**src/rtl/gb_cpu_alu16_seq.sv**
```systemverilog
// gb_cpu_alu16_seq
// Runs the 16-bit CPU arithmetic ops (ADD HL,rr / INC rr / DEC rr / ADD SP,e8)
// through the shared 8-bit ALU. Each op takes two byte passes, low byte first.
// The block drives the ALU's instruction and carry_in while it is busy. It also
// computes the 16-bit flag results and a flag write mask for the register file.
//
// Ports
//   clk_i              core clock
//   reset_i            synchronous, active-high reset
//   start_i            request, accepted only while ready_o=1
//   op_i[1:0]          0=ADD16 1=INC16 2=DEC16 3=ADDSPE8
//   operand_a_i[15:0]  HL / rr / SP
//   operand_b_i[15:0]  rr for ADD16, [7:0]=e8 for ADDSPE8, ignored otherwise
//   ready_o            high in IDLE and DONE
//   done_o             one-cycle pulse, result/flags valid
//   result_o[15:0]     16-bit result, held until the next op completes
//   flag_z/n/h/c_o     computed flags, held with the result
//   flag_we_o[3:0]     {Z,N,H,C} write mask, held with the result
//   alu_instruction_o  {opcode[3:0], operand_a[7:0], operand_b[7:0]} to the ALU
//   alu_carry_in_o     ALU carry_in
//   alu_out_i[7:0]     ALU result byte
//   alu_c_i            ALU carry flag
module gb_cpu_alu16_seq #(
  parameter int PASS_CYCLES = 1
) (
  input  logic        clk_i,
  input  logic        reset_i,
  input  logic        start_i,
  input  logic [1:0]  op_i,
  input  logic [15:0] operand_a_i,
  input  logic [15:0] operand_b_i,
  output logic        ready_o,
  output logic        done_o,
  output logic [15:0] result_o,
  output logic        flag_z_o,
  output logic        flag_n_o,
  output logic        flag_h_o,
  output logic        flag_c_o,
  output logic [3:0]  flag_we_o,
  output logic [19:0] alu_instruction_o,
  output logic        alu_carry_in_o,
  input  logic [7:0]  alu_out_i,
  input  logic        alu_c_i
);

  if (PASS_CYCLES < 1 || PASS_CYCLES > 4) begin : g_bad_pass_cycles
    $error("gb_cpu_alu16_seq: PASS_CYCLES must be in 1..4");
  end

  localparam logic [3:0] ALU_OP_ADD = 4'h0;
  localparam logic [1:0] OP_ADD16   = 2'd0;
  localparam logic [1:0] OP_INC16   = 2'd1;
  localparam logic [1:0] OP_DEC16   = 2'd2;
  localparam logic [1:0] OP_ADDSPE8 = 2'd3;
  localparam logic [1:0] CNT_LOAD   = 2'(PASS_CYCLES - 1);

  typedef enum logic [1:0] {S_IDLE, S_LO, S_HI, S_DONE} state_t;

  state_t      state_q, state_d;
  logic [1:0]  cnt_q, cnt_d;
  logic [1:0]  op_q;
  logic [15:0] a_q;
  logic [15:0] b_q;
  logic [15:0] b_eff_d;
  logic        cy_lo_q;
  logic [7:0]  res_lo_q;
  logic [15:0] result_q;
  logic        z_q, n_q, h_q, c_q;
  logic [3:0]  we_q;
  logic        z_d, n_d, h_d, c_d;
  logic [3:0]  we_d;
  logic [12:0] sum12;
  logic [16:0] sum16;
  logic [4:0]  sum4;
  logic [8:0]  sum8;
  logic        accept;
  logic        last_pass;

  assign ready_o   = (state_q == S_IDLE) || (state_q == S_DONE);
  assign done_o    = (state_q == S_DONE);
  assign accept    = ready_o && start_i;
  assign last_pass = (cnt_q == 2'd0);

  // The second operand is stored already expanded to the {b_hi,b_lo} pair
  // the two passes feed the ALU. INC/DEC become an add of +1 or -1, and e8 is
  // sign-extended into the high byte.
  always_comb begin
    b_eff_d = operand_b_i;
    case (op_i)
      OP_ADD16:   b_eff_d = operand_b_i;
      OP_INC16:   b_eff_d = 16'h0001;
      OP_DEC16:   b_eff_d = 16'hFFFF;
      OP_ADDSPE8: b_eff_d = {{8{operand_b_i[7]}}, operand_b_i[7:0]};
      default:    b_eff_d = operand_b_i;
    endcase
  end

  always_ff @(posedge clk_i) begin
    if (reset_i) begin
      state_q <= S_IDLE;
      cnt_q   <= 2'd0;
    end else begin
      state_q <= state_d;
      cnt_q   <= cnt_d;
    end
  end

  // Each pass reloads the down-counter and holds for PASS_CYCLES cycles.
  // The pass ends when the counter reaches zero.
  always_comb begin
    state_d = state_q;
    cnt_d   = cnt_q;
    case (state_q)
      S_IDLE, S_DONE: begin
        if (start_i) begin
          state_d = S_LO;
          cnt_d   = CNT_LOAD;
        end else begin
          state_d = S_IDLE;
          cnt_d   = 2'd0;
        end
      end
      S_LO: begin
        if (last_pass) begin
          state_d = S_HI;
          cnt_d   = CNT_LOAD;
        end else begin
          cnt_d = cnt_q - 2'd1;
        end
      end
      S_HI: begin
        if (last_pass) begin
          state_d = S_DONE;
          cnt_d   = 2'd0;
        end else begin
          cnt_d = cnt_q - 2'd1;
        end
      end
      default: begin
        state_d = S_IDLE;
        cnt_d   = 2'd0;
      end
    endcase
  end

  // The flags come straight from the latched operands, so the ALU's own
  // 8-bit H flag never has to be interpreted in 16-bit terms.
  always_comb begin
    sum12 = {1'b0, a_q[11:0]} + {1'b0, b_q[11:0]};
    sum16 = {1'b0, a_q} + {1'b0, b_q};
    sum4  = {1'b0, a_q[3:0]} + {1'b0, b_q[3:0]};
    sum8  = {1'b0, a_q[7:0]} + {1'b0, b_q[7:0]};
    z_d   = 1'b0;
    n_d   = 1'b0;
    h_d   = 1'b0;
    c_d   = 1'b0;
    we_d  = 4'b0000;
    case (op_q)
      OP_ADD16: begin
        h_d  = sum12[12];
        c_d  = sum16[16];
        we_d = 4'b0111;
      end
      OP_ADDSPE8: begin
        h_d  = sum4[4];
        c_d  = sum8[8];
        we_d = 4'b1111;
      end
      default: begin
        we_d = 4'b0000;
      end
    endcase
  end

  // The low byte is parked in res_lo_q. The visible result and flags change
  // together on the edge into DONE, so they never show a half-finished value.
  always_ff @(posedge clk_i) begin
    if (reset_i) begin
      op_q     <= 2'd0;
      a_q      <= 16'h0000;
      b_q      <= 16'h0000;
      cy_lo_q  <= 1'b0;
      res_lo_q <= 8'h00;
      result_q <= 16'h0000;
      z_q      <= 1'b0;
      n_q      <= 1'b0;
      h_q      <= 1'b0;
      c_q      <= 1'b0;
      we_q     <= 4'b0000;
    end else begin
      if (accept) begin
        op_q <= op_i;
        a_q  <= operand_a_i;
        b_q  <= b_eff_d;
      end
      if (state_q == S_LO && last_pass) begin
        res_lo_q <= alu_out_i;
        cy_lo_q  <= alu_c_i;
      end
      if (state_q == S_HI && last_pass) begin
        result_q <= {alu_out_i, res_lo_q};
        z_q      <= z_d;
        n_q      <= n_d;
        h_q      <= h_d;
        c_q      <= c_d;
        we_q     <= we_d;
      end
    end
  end

  always_comb begin
    alu_instruction_o = {ALU_OP_ADD, 8'h00, 8'h00};
    alu_carry_in_o    = 1'b0;
    case (state_q)
      S_LO: begin
        alu_instruction_o = {ALU_OP_ADD, a_q[7:0], b_q[7:0]};
        alu_carry_in_o    = 1'b0;
      end
      S_HI: begin
        alu_instruction_o = {ALU_OP_ADD, a_q[15:8], b_q[15:8]};
        alu_carry_in_o    = cy_lo_q;
      end
      default: begin
        alu_instruction_o = {ALU_OP_ADD, 8'h00, 8'h00};
        alu_carry_in_o    = 1'b0;
      end
    endcase
  end

  assign result_o  = result_q;
  assign flag_z_o  = z_q;
  assign flag_n_o  = n_q;
  assign flag_h_o  = h_q;
  assign flag_c_o  = c_q;
  assign flag_we_o = we_q;

endmodule

```
**config.mk**
```make
export PLATFORM = asap7
export DESIGN_NAME = gb_cpu_alu16_seq
export DESIGN_NICKNAME = d
export VERILOG_FILES = /design/src/rtl/gb_cpu_alu16_seq.sv
export SDC_FILE = /design/constraint.sdc
export NUM_CORES = 1
export LEC_CHECK = 0
export ABC_AREA = 1
export BUFFER_PORTS_ARGS = -buffer_cell BUFx2_ASAP7_75t_R
export CAP_MARGIN = 10
export CORE_ASPECT_RATIO = 1.2
export CORE_MARGIN = 1.5
export CORE_UTILIZATION = 59
export CORNER = BC
export DETAILED_ROUTE_END_ITERATION = 12
export PLACE_DENSITY = 0.91
export SKIP_LAST_GASP = 1
export SLEW_MARGIN = 5
export SYNTH_ARGS = -nofsm -noshare
export SYNTH_HDL_FRONTEND = slang
export SYNTH_SLANG_ARGS = --single-unit
```
**constraint.sdc**
```tcl
# times in ps, capacitances in fF
create_clock -name clk_i -period 340 [get_ports clk_i]
set_clock_uncertainty 15 [all_clocks]
set_input_delay 68 -clock clk_i [delete_from_list [all_inputs] [get_ports clk_i]]
set_output_delay 68 -clock clk_i [all_outputs]
set_load 10 [all_outputs]
```
# Word level (Yosys, flattened, before mapping)
# Index checks and enable logic that the tools add are counted.
# word_totals
ff_bits	69
in_bits	46
out_inout_bits	47
elab_cells	48
# op_classes
add_sub_neg	5
n_eq_ne	9
n_mux	12
n_reduce_logical	11
# op_table
cell	count
$pmux W16 S4	1
$pmux W16 S2	1
$add A16 B16 Y17	1
$add A12 B12 Y13	1
$eq A2 B2 Y1 const B	5
$add A8 B8 Y9	1
$logic_not A2 Y1	4
$pmux W4 S2	1
$mux W2	3
$pmux W2 S3	1
$add A4 B4 Y5	1
$eq A2 B1 Y1 const B	2
$ne A2 B2 Y1 const B	2
$pmux W1 S2	2
$pmux W2 S2	1
$reduce_or A2 Y1	2
$logic_and A1 B1 Y1	3
$mux W1	2
$reduce_and A2 Y1	1
$sub A2 B1 Y2 const B	1
$logic_or A1 B1 Y1	1

# Depth between registers and ports, before layout
# Gate-level depths: netlist of the first run.
# logic_depth
ltp_word	3
depth_mapped	8
ltp_nobuf	8

# Worst setup path after synthesis of the first run
# Ideal clock, no wire load.
# synth_path
path_kind	reg-to-output
start	register state_q[1]
end	output port alu_instruction_o[0]
arrival_time_ps	165.8
t_required_ps	257.0
setup_slack_ps	91.2
path_stages_with_launch	6
path_cell_list	DFFHQNx1 -> INVx1 -> NOR2x1 -> BUFx2 -> INVx1 -> OAI22x1
# synth_between
elab_chain_cells	2
elab_cells_between_ends	3
classes_between	2 x eq/ne; 1 x mux
# synth_lines
element	line_no	text
start: declaration	59	state_t state_q, state_d;
start signal: assignment	103	state_q <= state_d;
$eq A2 B2 Y1 or $eq A2 B1 Y1 (tied branches)	214	case (state_q)
$pmux W16 S2 *	214	
end: declaration	40	output logic [19:0] alu_instruction_o,
# Mark *: on every way between the ends. The rest lies on a longest branch, timed or not.

# Worst setup path in the final report of the first run
# layout_path
start	register state_q[1]
end	output port alu_instruction_o[4]
# The elaborated chain is that of the path after synthesis.

==> results of run 1 <==
==> path summary, 6_finish.rpt <==
| path | startpoint | to | slack [ps] | cells after the start |
|---|---|---|---|---|
| worst min register to register | res_lo_q[6]$_SDFFE_PP0P_ | result_o[6]$_SDFFE_PP0P_ | 27 | 2 |
| worst min-delay path | alu_out_i[7] | result_o[15]$_SDFFE_PP0P_ | 19 | 2 |
| worst max-delay path | state_q[1]$_SDFFE_PP0P_ | alu_instruction_o[4] | 16 | 5 |
| worst max register to register | state_q[1]$_SDFFE_PP0P_ | b_q[2]$_SDFFE_PP0P_ | 76 | 7 |
==> cells in the mapped netlist (3+ instances only) <==
library cell           n
AOI21x1_ASAP7_75t_R   19
AO22x1_ASAP7_75t_R     8
AO21x1_ASAP7_75t_R    15
BUFx2_ASAP7_75t_R     23
OA21x2_ASAP7_75t_R    99
NAND2x1_ASAP7_75t_R   16
INVx1_ASAP7_75t_R     69
OAI22x1_ASAP7_75t_R    9
OAI21x1_ASAP7_75t_R   12
NOR2x1_ASAP7_75t_R    28
AND3x1_ASAP7_75t_R     3
XOR2x2_ASAP7_75t_R     6
AOI211x1_ASAP7_75t_R   5
OA211x2_ASAP7_75t_R    3
DFFHQNx1_ASAP7_75t_R  67
XNOR2x2_ASAP7_75t_R    4
AND2x2_ASAP7_75t_R     6
==> cell families (layout without fill, tap and decap cells) <==
kind of cell	Yosys count	in the layout
flops	67	67
compound gates	170	170
buf+inv	101	176
simple gates	63	63
other cells	1	6
xor+xnor	10	10
==> state kept, by name, summed over array words and instances, names as in the netlist, 2 cells and up <==
register   flops
b_q           16
op_q           2
state_q        2
result_o      16
flag_we_o      2
a_q           16
res_lo_q       8
cnt_q          2
==> through the flow <==
step	setup WS, ps	util (%)	cells	cell area (sq um)
floorplan	91.2	-	417	51.7
global placement	77.2	68.4	550	57.9
detailed placement	72.5	68.4	550	57.9
CTS	18.0	71.4	566	60.4
global route	5.27	71.4	566	60.4
finish	16.1	71.4	566	60.4
==> final cells by class <==
type,count,area (sq um)
Inverter,72,3.24
Multi-Input combinational cell,243,26.2
Fill cell,443,24.2
Timing Repair Buffer,88,6.50
Tap cell,74,2.16
Clock inverter,1,0.117
Clock buffer,15,2.43
Tie cell,6,0.262
Sequential cell,67,19.5
==> where the power goes <==
part           leakage [nW]  internal [W]  switching, W  total, W
combinational          23.1      0.000109      0.000165  0.000273
sequential             10.9      0.000344     0.0000325  0.000376
clock                  2.26      0.000189      0.000117  0.000306
total                  36.2      0.000641      0.000315  0.000956
==> metal layers <==
layer / GRT usage (%) / vias to the layer above / wire length (um) / part of all wire, %
M1: - / 1491 / - / -
M2: 16.0 / 1956 / 357 / 33
M3: 18.2 / 226 / 547 / 51
M4: 3.18 / 74 / 95 / 8.8
M5: 3.98 / 0 / 73 / 6.8
M6: 0 / 0 / 0 / 0
M7: 0 / - / 0 / 0
==> flow_results.org, run 1 <==
** Outcome
- Result of the run :: finished, final reports clean

** CTS
- Buffers added to address setup during post-CTS repair amount to 0.
- Source-to-sink clock delay at the later pin of the worst-skew pair :: 47 ps
- Gates resized during post-CTS repair numbered 0.
- Root buffer cell :: BUFx2_ASAP7_75t_R
- TritonCTS built the clock tree.
- Htree depth :: 3
- Hold buffer count at cts :: 0
- Clock Pin Slew Worst Setup and Hold Paths :: 29 ps
- CTS max path bufs :: 2
- Clk sink count :: 67
- Total CTS buffers :: 9

** Critical path
- The worst setup path is launched from a flop.
- Total buffers and inverters traversed by the critical path :: 3
- CP Class :: reg2out
- For the worst setup path, the data required time is 257 ps.
- Arr. time, crit path :: 241 ps
- STA classifies the critical path endpoint as an output port.
- Top cell family by delay on the critical path :: buffers and inverters
- The signal on the critical path passes through INVx1 > NOR2x1 > INVx1 > OAI22x1 > BUFx2.
- Along the worst path, the maximum fanout reaches 11.
- Highest cell delay on the worst timing path :: 51 ps
- In this design, the critical path's most frequently occurring cell is INVx1_ASAP7_75t_R.
- Slowest cell on the critical path :: DFFHQNx1_ASAP7_75t_R

** Die
- # IOs :: 93
- Chip Width :: 11.5 um
- Area of the core :: 84.7 sq um
- Die area :: 153 sq um
- Row cnt :: 37
- Die extent in y :: 13.2 um
- Starting utilization of the core area :: 60.8%

** Timing
- For the pin with the worst max-slew slack, the measured transition is 112 ps.
- Final setup violation count :: 0
- Post-Route Hold Slack :: 18.6 ps
- Summed over all failing endpoints, the final setup total negative slack is 0 ps.
- The number of pins with negative max-slew slack in the final report is 0.
- Headroom to the max-slew limit :: 65.0%
- Achievable clock frequency :: 3090 MHz
- Fin crit period :: 324 ps
- Hold Vio Cnt, Final :: 0
- Setup repair after global routing left no endpoint under its margin.
- Of the available clock period, the critical path in the final layout requires 95.3%.

** Route
- Final wirelength :: 1.08 mm
- Vias per cell :: 6.62
- After detailed routing, the number of remaining DRC violations is 0.
- First-pass DRT Iterations :: 2
- In this run the remaining antenna-violating nets after routing total 0.
- The detailed router finished its first iteration with 48 violations.
- Total via count after detailed routing :: 3,747
- Average routed wire per standard cell :: 1.90 um

** Global routing
- The number of global-route vias before repair was 3,683.
- Global routing consumed, over all layers together, 8.50% of the routing resources.
- Pin count of the biggest net entering global routing :: 39
- The first global-routing pass estimated 1.70 mm of wire.
- Grt total ovfl :: 0

** Yosys
- For this run, asynchronously set or reset flops after synthesis account for 0%.
- Counting distinct cell types in the post-synthesis netlist gives 31.
- After synthesis, the largest area contributor takes up 37.9% of total cell area.
- Number of warnings reported in the yosys synthesis log :: 1
- After Yosys synthesis, and, or, nand and nor cells account for 11.6% of the synthesized area.
- Library cell occupying the most area in the post-synthesis netlist :: DFFHQNx1_ASAP7_75t_R
- Top area cells in the synthesized netlist :: DFFHQNx1_ASAP7_75t_R 38%, OA21x2_ASAP7_75t_R 20%, INVx1_ASAP7_75t_R 5.9%
- Netlist area before placement :: 51.5 sq um
- Synthesis produced a netlist whose cell count is 412.
- In this run, synthesis produced a sequential element count of 67.
- Summing the sequential cell areas from Yosys gives 37.9% of the chip area.
- Most used flip-flop cell after synthesis :: DFFHQNx1_ASAP7_75t_R
- Summing the areas of all compound-gate instances in the mapped netlist gives 36.1% of the synthesized area.
- Share of the synthesized netlist area taken by xor and xnor gates :: 3.11%
- Synth Area per Inst :: 0.125 sq um
- Dominant combinational cell family by area after synthesis :: compound AO/OA/AOI/OAI gates
- Fraction of the mapped netlist area in adder cells :: 0%

** Power and ir drop
- The worst-case IR drop observed on VDD is 4.11 mV.
- Overall power consumption :: 0.000956 W
- Pleak :: 36.2 nW
- Power per cell area :: 15,800 nW/um^2

** Cells and area
- Compared with the post-synthesis result, the final layout area differs by 17.4%.
- Most frequent cells in the layout :: 99 x OA21x2_ASAP7_75t_R, 95 x BUFx2_ASAP7_75t_R, 69 x INVx1_ASAP7_75t_R
- Of the cells placed in the final design, the portion with a size suffix greater than 1 is 46.3%.
- Final nets :: 533
- Leading cell type in the layout, fill and taps excluded :: OA21x2_ASAP7_75t_R
- Antenna cells :: 0

** Hold path
- Hold WC Path Type :: in2reg

** Placement
- The HPWL after detailed placement is 823 um.
- Routability-driven placement finished with a final weighted congestion of 0.540.
- Input and output buffers added on the ports amount to 86.

** Job
- Across the run, the number of max-cap violations was 0.
Power figures use the tool's default switching activity.
==> run 2, diff against run 1 <==
--- a/config.mk
+++ b/config.mk
@@ -10,10 +10,10 @@
 export CAP_MARGIN = 10
 export CORE_ASPECT_RATIO = 1.2
 export CORE_MARGIN = 1.5
-export CORE_UTILIZATION = 59
+export CORE_UTILIZATION = 50
 export CORNER = BC
 export DETAILED_ROUTE_END_ITERATION = 12
-export PLACE_DENSITY = 0.91
+export PLACE_DENSITY = 0.83
 export SKIP_LAST_GASP = 1
 export SLEW_MARGIN = 5
 export SYNTH_ARGS = -nofsm -noshare
==> constraint.sdc (replaced) <==
# times in ps, capacitances in fF
create_clock -name clk_i -period 295 [get_ports clk_i]
set_clock_uncertainty 15 [all_clocks]
set_input_delay 59 -clock clk_i [delete_from_list [all_inputs] [get_ports clk_i]]
set_output_delay 59 -clock clk_i [all_outputs]
set_load 10 [all_outputs]
==> run 2 against run 1 <==
Against the previous run:
- first-iteration DRC count rose by 13%
- non-clock buffer count rose by 2
- critical path type unchanged
- combinational power is 16% higher
- worst setup slack got worse by 6.6 ps
- sequential power grew 16%
==> flow_results.org, run 2 (same netlist as run 1, synthesis figures left out) <==
** CTS
- CTS max path bufs :: 2 (unchanged)
- Htree depth :: 3 (unchanged)
- Total CTS buffers :: 9 (unchanged)
- CTS tree :: done
- Clock Pin Slew Worst Setup and Hold Paths :: 18 ps (-10 ps)
- The insertion delay of the later-clocked pin in the worst-skew pair was 47 ps (about the same).
- Root buffer cell :: BUFx4_ASAP7_75t_R
- Clk sink count :: 67 (unchanged)
- The quantity of gates resized following cts came to 2 (+2).
- Post-CTS setup repair buffer count :: 0 (unchanged)
- Hold buffer count at cts :: 0 (unchanged)

** Timing
- The final-report hold violation count came to 0 (unchanged).
- Slew Viols, Final :: 0 (unchanged)
- Timing would allow up to 3500 MHz.
- In the finished design, the share of the clock period the worst path needs comes to 96.8%.
- The final total negative setup slack is 0 ps (unchanged).
- Actual slew at the worst max-slew pin :: 72.2 ps (-39.9 ps)
- The worst path in the final design needs a cycle of 286 ps, including I/O delays and setup.
- Setup repair after global routing left no endpoint under its margin.
- The final setup violation count was 0 (unchanged).
- The normalized max-slew margin came to 77.4% (+12 points).

** Global routing
- Pin count of the biggest net entering global routing :: 36 (-7.7%)
- The global-route wire length before repair is 1.70 mm (about the same).
- The total global-route track usage came to 7.58% (-0.92 points).
- The global route total overflow is 0 (unchanged).
- The number of global-route vias before repair is 3,617 (-1.8%).

** Critical path
- Arr. time, crit path :: 212 ps (-29 ps)
- Largest fanout on the critical path :: 11 (unchanged)
- The worst setup path is launched from a flop.
- CP Class :: reg2out
- Data required time of the worst path :: 221 ps (-36 ps)
- The slowest stage of the critical path belongs to the cell DFFHQNx1_ASAP7_75t_R.
- Cell-by-cell listing of the critical path :: INVx1 > NOR2x2 > INVx2 > OAI22x1 > BUFx2
- The longest individual stage delay on the worst path came to 50 ps (-2 ps).
- The path depth of the worst reg2reg path came to 7 (unchanged).
- Nature of the critical path endpoint :: output port

** Power and ir drop
- The post-route total power came to 0.00103 W (+7.5%).
- The cell-internal power is 0.000663 W (+3.4%).
- The power density relative to cell area came to 17,000 nW/um^2 (+7.8%).
- Pleak :: 35.8 nW (-1.1%)
- The combinational share of power was 30.7% (+2.1 points).
- The relative contribution of the clock network to total power came to 26.9% (-5.1 points).
- Switching power :: 0.000364 W (+16%)
- Worst IR drop on VDD :: 4.90 mV (+19%)
- The sequential fraction of design power is 42.3% (+2.9 points).
- Switching Fraction :: 35.4% (+2.5 points)

** Die
- Chip Width :: 12.3 um (+6.4%)
- The core outline area came to 99.7 sq um (+18%).
- Die area :: 173 sq um (+13%)
- # IOs :: 93 (unchanged)
- The die outline height is 14.1 um (+6.7%).
- The starting utilization of the core area is 51.7% (-9.2 points).
- Row cnt :: 40 (+8.1%)

** Cells and area
- The final net count was 535 (+0.38%).
- The final instance count without filler cells was 574 (+1.4%).
- Leading cell type in the layout, fill and taps excluded :: OA21x2_ASAP7_75t_R
- Most frequent cells in the layout :: 99 x OA21x2_ASAP7_75t_R, 87 x BUFx2_ASAP7_75t_R, 68 x INVx1_ASAP7_75t_R
- Relative to the synthesized area, the layout overhead comes to 17.0%.
- The ratio of cells with drive above 1 in the final layout was 47.0% (+0.62 points).
- The final antenna diode count came to 0 (unchanged).

** Placement
- The number of buffers inserted by port buffering came to 86 (unchanged).
- Final weighted congestion in routability-driven placement :: 0.561 (+4.0%)
- Total placed cells including tap cells :: 558 (+1.5%)
- The sum of net half-perimeters after detailed placement is 827 um (+0.41%).

** Route
- Total DRC errors in the routed layout :: 0 (unchanged)
- The number of vias per cell is 6.39 (-3.5%).
- The overall via count from detail_route is 3,666 (-2.2%).
- The DRC violation total after the first TritonRoute iteration is 54 (+13%).
- The M3 wire length was 521 um (-4.8%).
- The number of antenna-violating nets in the routed design was 0 (unchanged).
- The number of iterations in the first detailed-routing pass is 3 (+1).
- The M2 routed wirelength after detailed routing came to 369 um (+3.4%).
- M4 Wirelength :: 108 um (+14%)
- The routed wire length per instance came to 1.85 um (-2.5%).
- Final wirelength :: 1.06 mm (-1.1%)

** Job
- The number of max-cap violations was 0 (unchanged).

** Hold path
- Cell depth of the worst min-delay path :: 2 (unchanged)
- The path class of the tightest hold or removal check is in2reg.

** Outcome
- Result of the run :: finished, final reports clean
run 2: cell count changes in the layout (fill, tap and decap cells not counted), sizes merged:
| cell | change |
|---|---|
| BUF | -1 |
| INV | +3 |
run 2: power groups by stage:
| stage | Clock (W) | Combinational [W] | Sequential [W] |
|---|---|---|---|
| floorplan | 0 | 0.000277 | 0.000442 |
| global placement | 0 | 0.000312 | 0.000447 |
| detailed placement | 0 | 0.000315 | 0.000447 |
| CTS | 0.000276 | 0.000317 | 0.000435 |
| global route | 0.000287 | 0.000328 | 0.000437 |
| finish | 0.000277 | 0.000316 | 0.000435 |
run 2: worst paths after layout:
kind                           startpoint                        end  slack [ps]
setup / recovery  state_q[1]$_SDFFE_PP0P_       alu_instruction_o[1]           9
hold / removal               alu_out_i[4]  result_o[12]$_SDFFE_PP0P_          11
setup reg to reg  state_q[0]$_SDFFE_PP0P_        b_q[5]$_SDFFE_PP0P_          50
hold reg to reg       cnt_q[0]$_SDFF_PP0_        cnt_q[0]$_SDFF_PP0_          28
run 2: area by class of cell:
class / instances / area, sq um
flip-flops and latches: 67 / 19.5
well taps: 80 / 2.33
clock inverters: 4 / 0.365
fillers: 518 / 39.5
tie cells: 6 / 0.262
repair buffers: 90 / 6.68
clock buffers: 12 / 1.55
inverters: 72 / 3.27
multi-input cells: 243 / 26.3
run 2: layer usage:
| metal | track usage (%) | up-vias | share of wire (%) |
|---|---|---|---|
| M5 | 3.20 | 0 | 5.9 |
| M6 | 0 | 0 | 0 |
| M3 | 15.7 | 208 | 49 |
| M7 | 0 | - | 0 |
| M2 | 15.1 | 1893 | 35 |
| M4 | 2.93 | 70 | 10 |
| M1 | - | 1495 | - |
run 2: per-stage QoR:
| step | utilization, % | hold WS, ps | cell area [sq um] | worst slack, ps |
|---|---|---|---|---|
| floorplan | - | 24.5 | 51.7 | 55.2 |
| finish | 60.4 | 11.0 | 60.2 | 9.42 |
| detailed placement | 58.4 | 25.6 | 58.2 | 32.9 |
| CTS | 60.4 | 10.4 | 60.2 | 7.84 |
| global placement | 58.4 | 25.6 | 58.2 | 36.5 |
| global route | 60.4 | 8.95 | 60.2 | 3.08 |
run 2: worst max-delay path: cells and delay by family, from the launching register on:
family                 cells  cell delay [ps]
flip-flops                 1               50
AO/OA/AOI/OAI              1               15
buffers and inverters      3               72
AND/OR/NAND/NOR            1               23
==> run 3, diff against run 2 <==
--- a/config.mk
+++ b/config.mk
@@ -13,9 +13,9 @@
 export CORE_UTILIZATION = 50
 export CORNER = BC
 export DETAILED_ROUTE_END_ITERATION = 12
-export PLACE_DENSITY = 0.83
+export PLACE_DENSITY = 0.79
 export SKIP_LAST_GASP = 1
-export SLEW_MARGIN = 5
+export SLEW_MARGIN = 20
 export SYNTH_ARGS = -nofsm -noshare
 export SYNTH_HDL_FRONTEND = slang
 export SYNTH_SLANG_ARGS = --single-unit
==> run 3 against run 2 <==
Against the previous run:
- via count shrank 0.46%
- final area decreased by 1.1%
- register-to-register slack worse by 7 ps
- largest cell class unchanged
- maximum frequency hardly changed
- critical path type unchanged
==> flow_results.org, run 3 (same netlist as run 1, synthesis figures left out) <==
** Die
- The row count was 40 (unchanged).
- The die outline height was 14.1 um (unchanged).
- The die area came to 173 sq um (unchanged).
- The floorplan die width was 12.3 um (unchanged).
- The core outline area came to 99.7 sq um (unchanged).
- The starting utilization of the core area is 51.7% (unchanged).
- # IOs :: 93 (unchanged)

** Route
- The number of antenna-violating nets in the routed design is 0 (unchanged).
- The M2 routed wirelength after detailed routing is 363 um (-1.6%).
- The sum of routed wire length over all layers came to 1.05 mm (-1.5%).
- DR WL M3 :: 505 um (-3.1%)
- M4 Wirelength :: 112 um (+3.7%)
- The number of vias per cell is 6.39 (about the same).
- Total DRC errors in the routed layout :: 0 (unchanged)
- First-pass DRT Iterations :: 3 (unchanged)
- The overall via count from detail_route came to 3,649 (-0.46%).
- Average routed wire per standard cell :: 1.83 um (-0.99%)
- The DRC violation total after the first TritonRoute iteration came to 33 (-39%).

** Timing
- The post-route worst setup slack came to 9.24 ps (-0.175 ps).
- Setup repair after global routing left no endpoint under its margin.
- Final setup violation count :: 0 (unchanged)
- Sum Neg Setup Slack :: 0 ps (unchanged)
- Slew Viols, Final :: 0 (unchanged)
- Fin crit period :: 286 ps (+0.175 ps)
- Actual slew at the worst max-slew pin :: 111 ps (+39.0 ps)
- Achievable clock frequency :: 3500 MHz (about the same)
- Headroom to the max-slew limit :: 65.3% (-12 points)
- Hold Vio Cnt, Final :: 0 (unchanged)
- Share of the clock period used by the worst path after layout :: 96.9% (about the same)

** Hold path
- Hold-critical path endpoint :: res_lo_q[4]$_SDFFE_PP0P_
- The worst hold path begins at alu_out_i[4].
- Hold WC Path Type :: in2reg
- Cell depth of the worst min-delay path :: 2 (unchanged)

** Global routing
- M3 is the most crowded layer.
- M3 layer usage reported by global route :: 15.2% (-0.55 points)
- Grt total ovfl :: 0 (unchanged)
- Via count of the first global-routing pass :: 3,647 (+0.83%)
- The maximum number of pins on one net before global-route repair was 38 (+5.6%).
- The total global-route track usage is 7.45% (-0.13 points).
- The global-route wire length before repair is 1.66 mm (-2.5%).
- M4 track demand over resource in global routing :: 3.30% (+0.37 points)
- The global-route M2 utilization is 14.7% (-0.42 points).

** CTS
- The clock net sink count is 67 (unchanged).
- CTS placed an instance of BUFx4_ASAP7_75t_R at the clock tree root.
- Clock Pin Slew Worst Setup and Hold Paths :: 16 ps (-2 ps)
- CTS max path bufs :: 2 (unchanged)
- Total CTS buffers :: 9 (unchanged)
- Htree depth :: 3 (unchanged)
- The count of hold-fix buffers inserted at cts is 0 (unchanged).
- Source-to-sink clock delay at the later pin of the worst-skew pair :: 46 ps (about the same)
- CTS tree :: done
- The post-CTS setup buffer count was 0 (unchanged).

** Cells and area
- Antenna cells :: 0 (unchanged)
- Register Area :: 19.5 sq um (unchanged)
- Final nets :: 534 (-0.19%)
- The filler cell count was 541 (+4.4%).
- The combined area of the multi-input logic cells is 26.3 sq um (unchanged).
- The core occupancy in the finished layout is 59.8% (-0.64 points).
- Leaving out fill and tap cells, the most frequent cells in the layout are 99 x OA21x2_ASAP7_75t_R, 87 x BUFx2_ASAP7_75t_R, 68 x INVx1_ASAP7_75t_R.
- Leading cell type in the layout, fill and taps excluded :: OA21x2_ASAP7_75t_R
- The final instance area was 59.6 sq um (-1.1%).
- Area added between synthesis and finish :: 15.7%
- Share of final-layout standard cells stronger than drive strength 1 :: 46.6% (-0.32 points)

** Critical path
- End of the worst register-to-register path :: flag_h_o$_SDFFE_PP0P_
- Launching element of the worst setup path :: state_q[0]$_SDFFE_PP0P_
- By startpoint and endpoint, the worst setup path is classified as reg2out.
- Number of cells on the worst reg-to-reg path :: 6 (-1)
- Largest fanout on the critical path :: 15 (+4)
- The required time of the critical path was 221 ps (about the same).
- The worst setup path is captured at an output port.
- R2R Setup Slk :: 43 ps (-7 ps)
- The arrival time at the worst endpoint was 212 ps (about the same).
- The worst register-to-register path begins at state_q[0]$_SDFFE_PP0P_.
- Setup crit start kind :: flop

** Placement
- The worst setup slack before clock tree synthesis came to 34.1 ps (+1.26 ps).
- The routability congestion estimate from global placement is 0.537 (-4.3%).
- Cell Area, Placed :: 58.2 sq um (-0.15%)
- Detail Placement HPWL :: 829 um (+0.29%)
- The number of buffers inserted by port buffering was 86 (unchanged).

** Power and ir drop
- The power density relative to cell area came to 16,200 nW/um^2 (-5.3%).
- The maximum resistive drop on vdd is 4.23 mV (-14%).
- The cell leakage power was 35.1 nW (-2.0%).
- Proportion of power drawn by flip-flops and latches :: 45.2% (+2.9 points)
- The switching power as a share of total power was 35.6% (+0.15 points).
- The combinational share of power came to 32.6% (+1.9 points).
- Internal Pwr Total :: 0.000620 W (-6.5%)
- The relative contribution of the clock network to total power came to 22.2% (-4.7 points).
- The power spent charging and discharging nets is 0.000343 W (-5.9%).

** Job
- Max-cap violations :: 0 (unchanged)

** Outcome
- Result of the run :: finished, final reports clean
## run 3: cell types whose count changed in the layout (fill, tap and decap cells not counted), sizes merged
cell / delta
INV: -2
BUF: -1
## run 3: final cells by class
cell class                 instances  area share (%)
sequential                        67            32.8
multi-input combinational        243            44.1
tap                               80            3.91
timing repair buffer              89            11.1
clock inverter                     2           0.245
clock buffer                      12            2.05
tie                                6           0.440
inverter                          72            5.45
## run 3: power by group through the flow
stage | Combinational, W | Sequential (W) | Clock, W
global placement | 0.000312 | 0.000446 | 0
floorplan | 0.000277 | 0.000442 | 0
finish | 0.000314 | 0.000435 | 0.000214
detailed placement | 0.000314 | 0.000447 | 0
global route | 0.000327 | 0.000438 | 0.000226
CTS | 0.000315 | 0.000436 | 0.000215
## run 3: timing repair
action | 4_1_cts | 5_1_grt
endpoints found under the setup margin | 8 | 8
resized for setup | 1 | 1
cloned | 0 | 0
## run 3: worst max path at each step
stage | to | cells past startpoint | slack [ps]
final | alu_instruction_o[0] | 5 | 9
after global routing | alu_instruction_o[6] | 5 | 3
after CTS | alu_instruction_o[0] | 5 | 0.3
after detailed placement | alu_instruction_o[0] | 5 | 34
after global placement | alu_instruction_o[0] | 5 | 36
after floorplan | alu_instruction_o[0] | 5 | 55
## run 3: routing by layer
metal,part of all wire [%],up-vias
M7,0,-
M6,0,0
M5,6.2,0
M4,11,62
M3,48,206
M2,35,1890
M1,-,1491
## run 3: critical path, stage by stage (launching register included)
cell and delay (ps):
DFFHQNx1_ASAP7_75t_R 52, INVx2_ASAP7_75t_R 13, NOR2x2_ASAP7_75t_R 21, INVx2_ASAP7_75t_R 31, OAI22x1_ASAP7_75t_R 16, BUFx2_ASAP7_75t_R 28
## run 3: through the flow
step	hold WS (ps)	power, W	std cells
2_1_floorplan	24.5	0.000719	417
3_3_place_gp	26.0	0.000758	557
3_5_place_dp	26.8	0.000761	557
4_1_cts	12.0	0.000966	571
5_1_grt	10.1	0.000990	571
6_report	12.5	0.000963	571
